File: src/rtl/polar_pkg.sv
// Shared definitions for the polar ECC wrappers: codeword geometry and
// the deserializer FSM state encoding.
package polar_pkg;

  localparam int CW_WIDTH   = 16;
  localparam int DATA_WIDTH = 8;

  typedef enum logic [1:0] {
    ST_IDLE  = 2'd0,
    ST_ISSUE = 2'd1,
    ST_WAIT  = 2'd2,
    ST_HOLD  = 2'd3
  } polar_deser_state_t;

endpackage

File: src/rtl/polar_cw_deserializer_if.sv
// Decoded-result valid/ready channel between the deserializer and its consumer.
interface polar_cw_deserializer_if;
  import polar_pkg::*;

  logic                  out_valid;
  logic                  out_ready;
  logic [DATA_WIDTH-1:0] out_data;
  logic                  out_err;

  modport master (output out_valid, output out_data, output out_err, input out_ready);
  modport slave  (input out_valid, input out_data, input out_err, output out_ready);

endinterface

File: src/rtl/polar_cw_fifo.sv
// Synchronous codeword FIFO; pointers carry an extra wrap bit so full and
// empty are distinguished without a separate occupancy counter.
module polar_cw_fifo #(
  parameter int WIDTH = 16,
  parameter int DEPTH = 4
) (
  input  logic             clk,
  input  logic             rst_n,
  input  logic             push,
  input  logic             pop,
  input  logic [WIDTH-1:0] din,
  output logic [WIDTH-1:0] dout,
  output logic             full,
  output logic             empty
);

  localparam int AW = $clog2(DEPTH);

  logic [WIDTH-1:0] r_mem [DEPTH];
  logic [AW:0]      r_wr_ptr;
  logic [AW:0]      r_rd_ptr;
  logic             w_do_push;
  logic             w_do_pop;

  assign empty = (r_wr_ptr == r_rd_ptr);
  assign full  = (r_wr_ptr[AW] != r_rd_ptr[AW]) &&
                 (r_wr_ptr[AW-1:0] == r_rd_ptr[AW-1:0]);
  assign dout  = r_mem[r_rd_ptr[AW-1:0]];

  // A pop in the same cycle frees the head slot, so a push into a full FIFO is legal then.
  assign w_do_pop  = pop && !empty;
  assign w_do_push = push && (!full || w_do_pop);

  always_ff @(posedge clk) begin
    if (w_do_push) r_mem[r_wr_ptr[AW-1:0]] <= din;
  end

  always_ff @(posedge clk or negedge rst_n) begin
    if (!rst_n) begin
      r_wr_ptr <= '0;
      r_rd_ptr <= '0;
    end else begin
      if (w_do_push) r_wr_ptr <= r_wr_ptr + 1'b1;
      if (w_do_pop)  r_rd_ptr <= r_rd_ptr + 1'b1;
    end
  end

endmodule

File: src/rtl/polar_cw_deserializer.sv
// Serial-to-codeword front end for the polar ECC decoder: shift register,
// codeword FIFO, decode handshake FSM and saturating statistics.
module polar_cw_deserializer
  import polar_pkg::*;
#(
  parameter int FIFO_DEPTH    = 4,
  parameter int ERR_CNT_WIDTH = 16
) (
  input  logic                     clk,
  input  logic                     rst_n,
  input  logic                     bit_valid,
  input  logic                     bit_in,
  input  logic                     frame_sync,
  output logic [CW_WIDTH-1:0]      ecc_codeword,
  output logic                     ecc_decode_en,
  input  logic [DATA_WIDTH-1:0]    ecc_data,
  input  logic                     ecc_err,
  polar_cw_deserializer_if.master  out_if,
  output logic [ERR_CNT_WIDTH-1:0] err_cnt,
  output logic                     overflow,
  output logic                     misalign,
  input  logic                     clear_stats
);

  function automatic logic [ERR_CNT_WIDTH-1:0] sat_inc(input logic [ERR_CNT_WIDTH-1:0] v);
    return (&v) ? v : v + 1'b1;
  endfunction

  logic [CW_WIDTH-2:0]      r_shreg;
  logic [3:0]               r_cnt;
  logic                     r_misalign;
  logic                     r_overflow;
  logic [ERR_CNT_WIDTH-1:0] r_err_cnt;
  logic [CW_WIDTH-1:0]      r_codeword;
  logic                     r_decode_en;
  logic                     r_out_valid;
  logic [DATA_WIDTH-1:0]    r_out_data;
  logic                     r_out_err;
  polar_deser_state_t       r_state;
  polar_deser_state_t       w_state_nxt;

  logic                     w_word_done;
  logic                     w_push;
  logic                     w_drop;
  logic                     w_pop;
  logic                     w_capture;
  logic                     w_release;
  logic [CW_WIDTH-1:0]      w_word;
  logic [CW_WIDTH-1:0]      w_fifo_dout;
  logic                     w_full;
  logic                     w_empty;

  assign w_word      = {r_shreg, bit_in};
  assign w_word_done = bit_valid && !frame_sync && (r_cnt == 4'd15);
  assign w_push      = w_word_done && (!w_full || w_pop);
  assign w_drop      = w_word_done && w_full && !w_pop;

  polar_cw_fifo #(
    .WIDTH (CW_WIDTH),
    .DEPTH (FIFO_DEPTH)
  ) u_fifo (
    .clk   (clk),
    .rst_n (rst_n),
    .push  (w_push),
    .pop   (w_pop),
    .din   (w_word),
    .dout  (w_fifo_dout),
    .full  (w_full),
    .empty (w_empty)
  );

  // frame_sync realigns the bit counter and discards whatever partial word was in flight.
  always_ff @(posedge clk or negedge rst_n) begin
    if (!rst_n) begin
      r_shreg    <= '0;
      r_cnt      <= '0;
      r_misalign <= 1'b0;
    end else begin
      r_misalign <= 1'b0;
      if (frame_sync) begin
        r_misalign <= (r_cnt != 4'd0);
        if (bit_valid) begin
          r_shreg <= {r_shreg[CW_WIDTH-3:0], bit_in};
          r_cnt   <= 4'd1;
        end else begin
          r_cnt   <= 4'd0;
        end
      end else if (bit_valid) begin
        r_shreg <= {r_shreg[CW_WIDTH-3:0], bit_in};
        r_cnt   <= r_cnt + 4'd1;
      end
    end
  end

  always_comb begin
    w_state_nxt = r_state;
    w_pop       = 1'b0;
    w_capture   = 1'b0;
    w_release   = 1'b0;
    case (r_state)
      ST_IDLE: begin
        if (!w_empty) begin
          w_pop       = 1'b1;
          w_state_nxt = ST_ISSUE;
        end
      end
      ST_ISSUE: w_state_nxt = ST_WAIT;
      ST_WAIT: begin
        w_capture   = 1'b1;
        w_state_nxt = ST_HOLD;
      end
      ST_HOLD: begin
        if (r_out_valid && out_if.out_ready) begin
          w_release   = 1'b1;
          w_state_nxt = ST_IDLE;
        end
      end
      default: w_state_nxt = ST_IDLE;
    endcase
  end

  always_ff @(posedge clk or negedge rst_n) begin
    if (!rst_n) begin
      r_state     <= ST_IDLE;
      r_codeword  <= '0;
      r_decode_en <= 1'b0;
      r_out_valid <= 1'b0;
      r_out_data  <= '0;
      r_out_err   <= 1'b0;
    end else begin
      r_state     <= w_state_nxt;
      r_decode_en <= w_pop;
      if (w_pop) r_codeword <= w_fifo_dout;
      if (w_capture) begin
        r_out_valid <= 1'b1;
        r_out_data  <= ecc_data;
        r_out_err   <= ecc_err;
      end else if (w_release) begin
        r_out_valid <= 1'b0;
      end
    end
  end

  // clear_stats has priority over a simultaneous increment or overflow event.
  always_ff @(posedge clk or negedge rst_n) begin
    if (!rst_n) begin
      r_err_cnt  <= '0;
      r_overflow <= 1'b0;
    end else if (clear_stats) begin
      r_err_cnt  <= '0;
      r_overflow <= 1'b0;
    end else begin
      if (w_capture && ecc_err) r_err_cnt <= sat_inc(r_err_cnt);
      if (w_drop) r_overflow <= 1'b1;
    end
  end

  assign ecc_codeword     = r_codeword;
  assign ecc_decode_en    = r_decode_en;
  assign out_if.out_valid = r_out_valid;
  assign out_if.out_data  = r_out_data;
  assign out_if.out_err   = r_out_err;
  assign err_cnt          = r_err_cnt;
  assign overflow         = r_overflow;
  assign misalign         = r_misalign;

endmodule
File: src/flat_wrapper.sv
// flat-port wrapper written by rule: the top's interface ports become plain ports
module polar_cw_deserializer_flat import polar_pkg::*;
#(
  parameter int FIFO_DEPTH    = 4,
  parameter int ERR_CNT_WIDTH = 16
)
  (clk, rst_n, bit_valid, bit_in, frame_sync, ecc_codeword, ecc_decode_en, ecc_data, ecc_err, err_cnt, overflow, misalign, clear_stats, out_if_out_valid, out_if_out_data, out_if_out_err, out_if_out_ready);
  polar_cw_deserializer_if out_if_i ();
  input  logic clk;
  input  logic rst_n;
  input  logic bit_valid;
  input  logic bit_in;
  input  logic frame_sync;
  output logic [CW_WIDTH-1:0] ecc_codeword;
  output logic ecc_decode_en;
  input  logic [DATA_WIDTH-1:0] ecc_data;
  input  logic ecc_err;
  output logic [ERR_CNT_WIDTH-1:0] err_cnt;
  output logic overflow;
  output logic misalign;
  input  logic clear_stats;
  output wire logic [$bits(out_if_i.out_valid)-1:0] out_if_out_valid;
  output wire logic [$bits(out_if_i.out_data)-1:0] out_if_out_data;
  output wire logic [$bits(out_if_i.out_err)-1:0] out_if_out_err;
  input wire logic [$bits(out_if_i.out_ready)-1:0] out_if_out_ready;
  assign out_if_out_valid = out_if_i.out_valid;
  assign out_if_out_data = out_if_i.out_data;
  assign out_if_out_err = out_if_i.out_err;
  assign out_if_i.out_ready = out_if_out_ready;
  polar_cw_deserializer #(.FIFO_DEPTH(FIFO_DEPTH), .ERR_CNT_WIDTH(ERR_CNT_WIDTH)) u_core (.clk(clk), .rst_n(rst_n), .bit_valid(bit_valid), .bit_in(bit_in), .frame_sync(frame_sync), .ecc_codeword(ecc_codeword), .ecc_decode_en(ecc_decode_en), .ecc_data(ecc_data), .ecc_err(ecc_err), .out_if(out_if_i), .err_cnt(err_cnt), .overflow(overflow), .misalign(misalign), .clear_stats(clear_stats));
endmodule
File: config.mk
export PLATFORM = asap7
export DESIGN_NAME = polar_cw_deserializer_flat
export DESIGN_NICKNAME = d
export VERILOG_FILES = /design/src/rtl/polar_pkg.sv /design/src/rtl/polar_cw_deserializer_if.sv /design/src/rtl/polar_cw_fifo.sv /design/src/rtl/polar_cw_deserializer.sv /design/src/flat_wrapper.sv
export SDC_FILE = /design/constraint.sdc
export NUM_CORES = 1
export LEC_CHECK = 0
export ABC_AREA = 1
export BUFFER_PORTS_ARGS = -buffer_cell BUFx2_ASAP7_75t_R
export CAP_MARGIN = 20
export CORE_AREA = 2.5 2.5 16.2 21.8
export CORNER = BC
export DETAILED_ROUTE_END_ITERATION = 10
export DIE_AREA = 0 0 18.7 24.3
export SYNTH_ARGS = -nofsm -noshare
export SYNTH_HDL_FRONTEND = slang
export SYNTH_HIERARCHICAL = 1
export SYNTH_MINIMUM_KEEP_SIZE = 0
export SYNTH_SLANG_ARGS = --single-unit
File: constraint.sdc
# times in ps, capacitances in fF
create_clock -name clk -period 380 [get_ports clk]
set_input_delay 38 -clock clk [delete_from_list [all_inputs] [get_ports clk]]
set_output_delay 38 -clock clk [all_outputs]
set_load 1 [all_outputs]
==> impl_metrics.ini, run 1 <==
[logic_synthesis]
ys_seq_area_share_pct = 39.9
synth_area_leaders = DFFASRHQNx1 24%, DFFHQNx1 16%, OAI21x1 8.4%, NAND2x1 7.5%, NAND3x1 6.7%
netlist_area_um2 = 115
postSynthCellCount = 853
syn_area_per_cell_um2 = 0.135
synth_fa_ha_area_share_pct = 0
synth_compound_area_share_pct = 18.4
synth-simple-area-share_pct = 29.5
synth_comb_area_leader = simple AND/OR/NAND/NOR gates
yosys.area.top_type = DFFASRHQNx1
synth_top_area_share_pct = 23.7
async_flop_share_pct = 52.9
synth_xor_area_share_pct = 1.42
ys.flop_type = DFFASRHQNx1
ys_warn_count = 34
synth_cell_types = 32
synth-seq-cells = 136

[timing]
final.setup_skew_ps = 5.54
slew_viol_final = 0
setup_tns_ps = 0
fmax_mhz = 3230
rsz0062_at_grt = no
hold_viol_final = 0
worstMarginPinSlew_ps = 178
worst_slew_margin_rel_pct = 44.4
fin_crit_ps = 309
setup_violations = 0
period_share_pct = 81.4

[clock_network]
htreeDepth = 4
cts_tree = done
root_buffer = BUFx4
clkTransAtPathRegs_ps = 11
insertion_delay_ps = 64
clock_path_buffers = 2
cts_buffers = 17
cts_sinks = 136

[grt]
grt_pass1_wl_mm = 3.48
grtUsageTotal_pct = 6.05
grt-ovfl-total = 0
grt_pass1_vias = 6603
grt_start_max_net_pins = 52

[power]
p_leak_nw = 70.8
power.density_nw_per_um2 = 11500
peakVddDrop_mv = 4.77

[critical_path]
worstReg2RegStart = u_core/u_fifo/r_wr_ptr[1]$_DFFE_PN0P_
cp.arrival_ps = 362
endpoint_kind = flop
ff2ff_setup_slack_ps = 71
critical_path_peak_fanout = 40
critPathKind = flop to flop
cp.required_ps = 432
reg2reg_depth = 11
start_kind = flop
worstReg2RegEnd = u_core/u_fifo/r_mem[3][13]$_DFFE_PP_

[final_layout]
fin_nets = 982
final_common_cell = INVx1
multiInputGateArea_um2 = 56.8
final_util_pct = 49.9
regArea_um2 = 46.0
syn_to_final_growth_pct = 11.9
fill_cells = 1397
insertedDiodeCount = 0
final_cell_mix = 148 x INVx1, 99 x NAND2x1, 86 x NOR2x1, 83 x OAI21x1, 79 x AO21x1
drive_gt1_share_pct = 18.2

[route]
firstDrtPassIters = 4
via_per_inst = 6.19
drtIter0Drc = 88
dr_total_vias = 6932
routedWlPerCell_um = 1.99
wirelength_mm = 2.22
drc = 0
ant_nets = 0

[hold_path]
hp-class = input port to flop
hold_path_depth = 2
holdPathEnd = u_core/err_cnt[4]$_DFFE_PN0P_
hp-start = clear_stats

[placement]
io_buffers = 60
gp_routability_congestion = 0.527
dp.final_hpwl_mm = 1.51

[floorplanning]
die_w_um = 18.7
die_y_um = 24.3
boundaryPins = 61
num_rows = 70
start_util_pct = 44.6
coreArea_um2 = 258
dieArea_um2 = 454

[outcome]
outcome = finished, final reports clean

[flow_run]
cap_violations = 0
## state kept, by name, summed over array words and instances, names as in the netlist
register and count:
u_core/out_if.out_valid 1, u_core/err_cnt 16, u_core/out_if.out_data 8, u_core/ecc_decode_en 1, u_core/u_fifo/r_rd_ptr 3, u_core/r_cnt 4
u_core/ecc_codeword 16, u_core/overflow 1, u_core/u_fifo/r_wr_ptr 3, u_core/misalign 1, u_core/r_state 2, u_core/u_fifo/r_mem 64
u_core/out_if.out_err 1, u_core/r_shreg 15
## power breakdown
group / internal [mW] / leakage (nW) / switching, mW
registers: 0.522 / 18.2 / 0.0361
clock network: 0.335 / 4.55 / 0.221
logic: 0.119 / 48.0 / 0.243
total: 0.977 / 70.8 / 0.501
## synth_stat cells, types with 3 or more instances
| library cell | n |
|---|---|
| OA21x2 | 4 |
| NOR2x1 | 86 |
| XNOR2x2 | 3 |
| AO21x1 | 79 |
| BUFx2 | 45 |
| DFFASRHQNx1 | 72 |
| NAND2x1 | 99 |
| AND3x1 | 12 |
| BUFx3 | 11 |
| AO22x1 | 16 |
| DFFHQNx1 | 64 |
| NAND3x1 | 48 |
| AOI21x1 | 15 |
| INVx2 | 4 |
| NAND2x2 | 12 |
| OAI21x1 | 83 |
| NOR2x2 | 4 |
| BUFx6f | 4 |
| NAND3x2 | 18 |
| AND2x2 | 6 |
| BUFx12f | 3 |
| INVx1 | 147 |
| XOR2x2 | 5 |
## area by class of cell
type / instances / share of cell area (%)
repair buffers: 88 / 5.63
inverters: 151 / 5.17
multi-input cells: 500 / 44.0
tie cells: 72 / 2.44
clock buffers: 25 / 3.54
clock inverters: 7 / 0.373
flip-flops and latches: 136 / 35.6
well taps: 140 / 3.17
## metal layers
layer | global-route usage [%] | vias up | routed length [µm]
M7 | 0 | - | 0
M6 | 0 | 0 | 0
M2 | 12.5 | 3920 | 849
M5 | 1.69 | 0 | 55
M3 | 13.5 | 176 | 1220
M4 | 1.55 | 46 | 104
M1 | - | 2790 | -
## critical path: stages (launching register included)
cell	delay [ps]
DFFASRHQNx1	60
XOR2x1	29
NOR2x1	17
AND2x2	20
INVx1	8
AND3x1	25
OA21x2	22
INVx1	8
AOI21x1	26
BUFx24	33
NAND3x1	13
NAND2x1	10
## worst max-delay path by stage
stage / from / to / depth (start not counted)
6_report: u_core/u_fifo/r_wr_ptr[1]$_DFFE_PN0P_ / u_core/u_fifo/r_mem[3][13]$_DFFE_PP_ / 11
5_1_grt: u_core/u_fifo/r_wr_ptr[1]$_DFFE_PN0P_ / u_core/u_fifo/r_mem[3][12]$_DFFE_PP_ / 11
4_1_cts: u_core/u_fifo/r_wr_ptr[1]$_DFFE_PN0P_ / u_core/u_fifo/r_mem[3][10]$_DFFE_PP_ / 11
3_5_place_dp: u_core/u_fifo/r_wr_ptr[0]$_DFFE_PN0P_ / u_core/u_fifo/r_mem[2][12]$_DFFE_PP_ / 10
3_3_place_gp: u_core/u_fifo/r_wr_ptr[0]$_DFFE_PN0P_ / u_core/u_fifo/r_mem[2][12]$_DFFE_PP_ / 10
2_1_floorplan: u_core/u_fifo/r_wr_ptr[1]$_DFFE_PN0P_ / u_core/u_fifo/r_mem[1][1]$_DFFE_PP_ / 15
## through the flow
step | total power [mW] | area, µm² | hold WS, ps | instances | worst slack, ps
after detailed placement | 0.936 | 123 | 38.5 | 1075 | 81.1
final | 1.48 | 129 | 3.38 | 1119 | 70.6
after CTS | 1.49 | 129 | 0.0965 | 1118 | 80.4
after global placement | 0.933 | 123 | 38.6 | 1074 | 83.8
after global routing | 1.53 | 129 | 0.436 | 1119 | 54.3
after floorplan | 0.880 | 118 | 21.1 | 923 | 70.9
## what timing repair did
item,4_1_cts,5_1_grt
gates resized for setup,0,0
hold buffers,11,1
setup buffers,0,0
endpoints found under the hold margin,19,1
endpoints found under the setup margin,0,0
## cells by family (layout without fill, tap and decap cells)
group                  after synthesis  count (layout)
flip-flops                         136             136
AND/OR/NAND/NOR                    291             291
other                                2              72
AO/OA/AOI/OAI                      199             199
XOR/XNOR                            10              10
buffers and inverters              215             271
No activity file was read; power rests on OpenSTA's default activity.
==> inputs of run 2 (changes only) <==
Clock period 380 ps to 300 ps, I/O delays scaled along.
==> impl_metrics.ini, run 2 (synthesis gave the netlist of run 1 again) <==
[outcome]
outcome = finished, final reports clean

[route]
drc = 0
routedWlPerCell_um = 1.91
ant_nets = 0
dr_total_vias = 6984
firstDrtPassIters = 3
m3WireLength_mm = 1.19
via_per_inst = 6.12
wirelength_mm = 2.19
m2_length_um = 843
drtIter0Drc = 85
wl_m4_um = 101

[critical_path]
critical_path_peak_fanout = 23
start_kind = flop
crit_top_cell = INVx1
endpoint_kind = flop
cp_slowest_cell = DFFASRHQNx1
path_cells = XOR2x1 -> NOR2x1 -> AND2x2 -> INVx1 -> AND3x1 -> OA21x2 -> INVx1 -> AOI21x1 -> BUFx6f -> XOR2x2
worstReg2RegEnd = u_core/u_fifo/r_wr_ptr[0]$_DFFE_PN0P_
worstReg2RegStart = u_core/u_fifo/r_wr_ptr[1]$_DFFE_PN0P_
cp.required_ps = 348
reg2reg_depth = 10
slowest_delay_ps = 47
critPathKind = flop to flop
ff2ff_setup_slack_ps = 21
cp.arrival_ps = 327

[power]
switching_share_pct = 31.7
p_seq_share_pct = 35.2
peakVddDrop_mv = 4.67
power.density_nw_per_um2 = 15100
p_int_mw = 1.35
p_leak_nw = 72.9
clkPwrFrac_pct = 41.1
power_switching_mw = 0.630
p_comb_share_pct = 23.7

[flow_run]
cap_violations = 0

[timing]
rsz0062_at_grt = no
final.setup_skew_ps = 3.46
slew_viol_final = 0
setup_violations = 0
fin_crit_ps = 279
fmax_mhz = 3580
setup_tns_ps = 0
hold_viol_final = 0
period_share_pct = 93.2
worstMarginPinSlew_ps = 125
worst_slew_margin_rel_pct = 61.1

[grt]
grtUsageTotal_pct = 5.97
grt_pass1_vias = 6581
grt_start_max_net_pins = 73
grt_pass1_wl_mm = 3.44
grt_use_m4_pct = 1.52
grtUsagem3_pct = 13.2
grt_use_m2_pct = 12.4
grt_busiest_layer = M3
grt-ovfl-total = 0

[final_layout]
layout.cells.non_filler = 1141
syn_to_final_growth_pct = 13.9
fin_nets = 1004
largest_reg_flops = 64
drive_gt1_share_pct = 20.1
insertedDiodeCount = 0
final_common_cell = INVx1
final_cell_mix = 147 x INVx1, 99 x NAND2x1, 88 x BUFx2, 86 x NOR2x1, 83 x OAI21x1

[placement]
dp.final_hpwl_mm = 1.51
dp.cells = 1083
gp_routability_congestion = 0.533
io_buffers = 60

[hold_path]
holdPathEnd = u_core/overflow$_DFFE_PN0P_
hp-class = input port to flop
hold_path_depth = 4
hp-start = bit_valid

[clock_network]
root_buffer = BUFx4
htreeDepth = 4
clkTransAtPathRegs_ps = 11
cts_sinks = 136
cts_tree = done
insertion_delay_ps = 63
clock_path_buffers = 2
cts_buffers = 17
cts_setup_buffers = 0

[floorplanning]
die_y_um = 24.3
num_rows = 70
boundaryPins = 61
dieArea_um2 = 454
die_w_um = 18.7
start_util_pct = 44.6
coreArea_um2 = 258
==> run 2: worst max-delay path by stage <==
stage | start | endpoint | slack, ps | cells past startpoint
CTS | u_core/u_fifo/r_wr_ptr[1]$_DFFE_PN0P_ | u_core/u_fifo/r_wr_ptr[0]$_DFFE_PN0P_ | 18 | 10
detailed placement | u_core/u_fifo/r_rd_ptr[1]$_DFFE_PN0P_ | u_core/u_fifo/r_wr_ptr[0]$_DFFE_PN0P_ | 23 | 10
floorplan | u_core/u_fifo/r_wr_ptr[1]$_DFFE_PN0P_ | u_core/u_fifo/r_mem[1][1]$_DFFE_PP_ | 3 | 15
finish | u_core/u_fifo/r_wr_ptr[1]$_DFFE_PN0P_ | u_core/u_fifo/r_wr_ptr[0]$_DFFE_PN0P_ | 21 | 10
global placement | u_core/u_fifo/r_rd_ptr[1]$_DFFE_PN0P_ | u_core/u_fifo/r_wr_ptr[0]$_DFFE_PN0P_ | 26 | 10
global route | u_core/u_fifo/r_wr_ptr[1]$_DFFE_PN0P_ | u_core/u_fifo/r_mem[0][0]$_DFFE_PP_ | 12 | 11
==> run 2: critical path: cells and delay by family, from the launching register on <==
kind                   cells  cell delay [ps]
flip-flops                 1               47
AND/OR/NAND/NOR            3               63
AO/OA/AOI/OAI              2               43
buffers and inverters      3               46
XOR/XNOR                   2               58
==> run 2: final cells by class <==
class                      count  area, µm²
timing repair buffer         110       8.60
clock buffer                  30       5.85
tap                          140       4.08
inverter                     151       6.66
multi-input combinational    500       56.8
clock inverter                 2      0.160
tie                           72       3.15
fill                        1379        127
sequential                   136       46.0
==> run 2: repair_timing <==
item	4_1_cts	5_1_grt
hold buffers	25	1
gates resized for setup	0	0
endpoints found under the hold margin	87	1
==> run 2: through the flow <==
stage	hold WS (ps)	util (%)	cell area [µm²]	power, mW	setup slack (ps)
5_1_grt	1.24	50.8	131	2.05	11.6
4_1_cts	0.719	50.8	131	2.00	17.9
3_3_place_gp	38.8	47.8	123	1.18	25.9
2_1_floorplan	13.1	-	118	1.12	3.43
3_5_place_dp	38.2	47.8	123	1.18	23.2
6_report	4.38	50.8	131	1.99	20.5
==> run 2: per-layer routing <==
metal,vias up,share of wire [%]
M7,-,0
M3,195,55
M4,46,4.6
M2,3911,39
M5,0,2.2
M6,0,0
M1,2832,-
==> run 2: power by group through the flow <==
| stage | logic (mW) | registers [mW] | clock network (mW) |
|---|---|---|---|
| 2_1_floorplan | 0.405 | 0.711 | 0 |
| 3_3_place_gp | 0.465 | 0.715 | 0 |
| 3_5_place_dp | 0.468 | 0.715 | 0 |
| 4_1_cts | 0.476 | 0.700 | 0.828 |
| 5_1_grt | 0.498 | 0.702 | 0.846 |
| 6_report | 0.470 | 0.699 | 0.816 |
==> inputs of run 3 (changes only) <==
Settings changed: CORE_AREA 2.5 2.5 16.2 21.8 to 2.5 2.5 14.3 19.1, DIE_AREA 0 0 18.7 24.3 to 0 0 16.8 21.6, PLACE_DENSITY from default to 0.81.
==> impl_metrics.ini, run 3 (synthesis gave the netlist of run 1 again) <==
[route]
highest_layer = M5
m3WireLength_mm = 1.13
dr_total_vias = 7147
ant_nets = 0
wirelength_mm = 2.09
drtIter0Drc = 110
routedWlPerCell_um = 1.86
firstDrtPassIters = 4
drc = 0
m2_length_um = 780
via_per_inst = 6.37
wl_m4_um = 141

[final_layout]
syn_to_final_growth_pct = 12.7
insertedDiodeCount = 0
final_common_cell = INVx1
largest_reg_flops = 64
drive_gt1_share_pct = 20.2
fill_cells = 942
final_cell_mix = 147 x INVx1, 99 x NAND2x1, 88 x BUFx2, 86 x NOR2x1, 83 x OAI21x1
fin_nets = 1005

[power]
peakVddDrop_mv = 5.91
p_leak_nw = 72.0
power.density_nw_per_um2 = 14500
p_total_mw = 1.88

[placement]
io_buffers = 60
dp.final_hpwl_mm = 1.45
gp_routability_congestion = 0.545
pre_cts_ws_ps = 20.0

[timing]
rsz0062_at_grt = no
fmax_mhz = 3510
slew_viol_final = 0
worst_slew_margin_rel_pct = 64.4
fin_crit_ps = 285
period_share_pct = 95.0
hold_viol_final = 0
setup_violations = 0
final.setup_skew_ps = 5.67
worstMarginPinSlew_ps = 114
setup_slack_ps = 15.0
setup_tns_ps = 0

[floorplanning]
boundaryPins = 61
start_util_pct = 60.7
num_rows = 60
die_y_um = 21.6
dieArea_um2 = 363
die_w_um = 16.8
coreArea_um2 = 190

[critical_path]
crit_path_start = u_core/u_fifo/r_wr_ptr[1]$_DFFE_PN0P_
cp.arrival_ps = 336
critPathKind = flop to flop
worstReg2RegStart = u_core/u_fifo/r_wr_ptr[1]$_DFFE_PN0P_
start_kind = flop
critical_path_peak_fanout = 22
cp.required_ps = 351
endpoint_kind = flop

[clock_network]
cts_resized = 0
insertion_delay_ps = 63
htreeDepth = 4
clock_path_buffers = 2
cts_setup_buffers = 0
root_buffer = BUFx4
cts_buffers = 17
cts_sinks = 136
clkTransAtPathRegs_ps = 12
cts_tree = done
cts_hold_repair.buffers = 23

[grt]
grt_start_max_net_pins = 43
grtUsageTotal_pct = 7.17
grt_pass1_wl_mm = 3.38
grt-ovfl-total = 0
grt_pass1_vias = 6715

[outcome]
outcome = finished, final reports clean

[flow_run]
cap_violations = 0

[hold_path]
hp-class = input port to async pin
## run 3: cell types whose count changed in the layout (fill, tap and decap cells not counted)
cell	before	now
INVx5	0	9
BUFx24	0	1
BUFx6f	4	5
INVx3	1	2
BUFx12	7	0
INVx4	1	3
BUFx3	20	18
BUFx8	4	0
## run 3: final cells by class
type                            instances  area [µm²]  share of cell area [%]
Tie cell                               72        3.15                    2.42
Inverter                              151        6.66                    5.13
Multi-Input combinational cell        500        56.8                    43.7
Sequential cell                       136        46.0                    35.4
Clock inverter                         14        1.33                    1.02
Timing Repair Buffer                  111        8.72                    6.71
Tap cell                              120        3.50                    2.69
Clock buffer                           18        3.81                    2.93
## run 3: routing by layer
metal / vias up / GRT usage (%)
M7: - / 0
M6: 0 / 0
M5: 0 / 1.70
M4: 37 / 1.40
M3: 304 / 15.8
M2: 3971 / 15.6
M1: 2835 / -
## run 3: where the power goes
part           internal (mW)  switching, mW
clock network          0.391          0.315
registers              0.661         0.0379
logic                  0.152          0.320
## run 3: path summary, 6_finish.rpt
kind | endpoint | slack [ps] | cells after the start
min | u_core/err_cnt[4]$_DFFE_PN0P_ | 4 | 3
max | u_core/u_fifo/r_mem[3][11]$_DFFE_PP_ | 15 | 11
max reg2reg | u_core/u_fifo/r_mem[3][11]$_DFFE_PP_ | 15 | 11
max in group asynchronous | u_core/ecc_codeword[11]$_DFFE_PN0P_ | 220 | 4
min reg2reg | u_core/out_if.out_valid$_DFFE_PN0P_ | 39 | 1
min in group clk | u_core/out_if.out_data[2]$_DFFE_PN0P_ | 5 | 4
## run 3: stage by stage
stage          utilization [%]  cells  hold slack [ps]  area, µm²
3_5_place_dp              64.6   1062             38.9        123
5_1_grt                   68.4   1122            0.500        130
6_report                  68.4   1122             3.60        130
2_1_floorplan                -    923             13.1        118
4_1_cts                   68.2   1117           0.0192        130
3_3_place_gp              64.6   1062             38.4        123
## run 3: worst max-delay path, stage by stage (launching register included)
cell and delay [ps]:
DFFASRHQNx1 47, XOR2x1 27, NOR2x1 16, AND2x2 20
INVx1 8, AND3x1 27, OA21x2 22, INVx1 8
AOI21x1 13, BUFx3 41, NAND3x1 13, NAND2x1 11
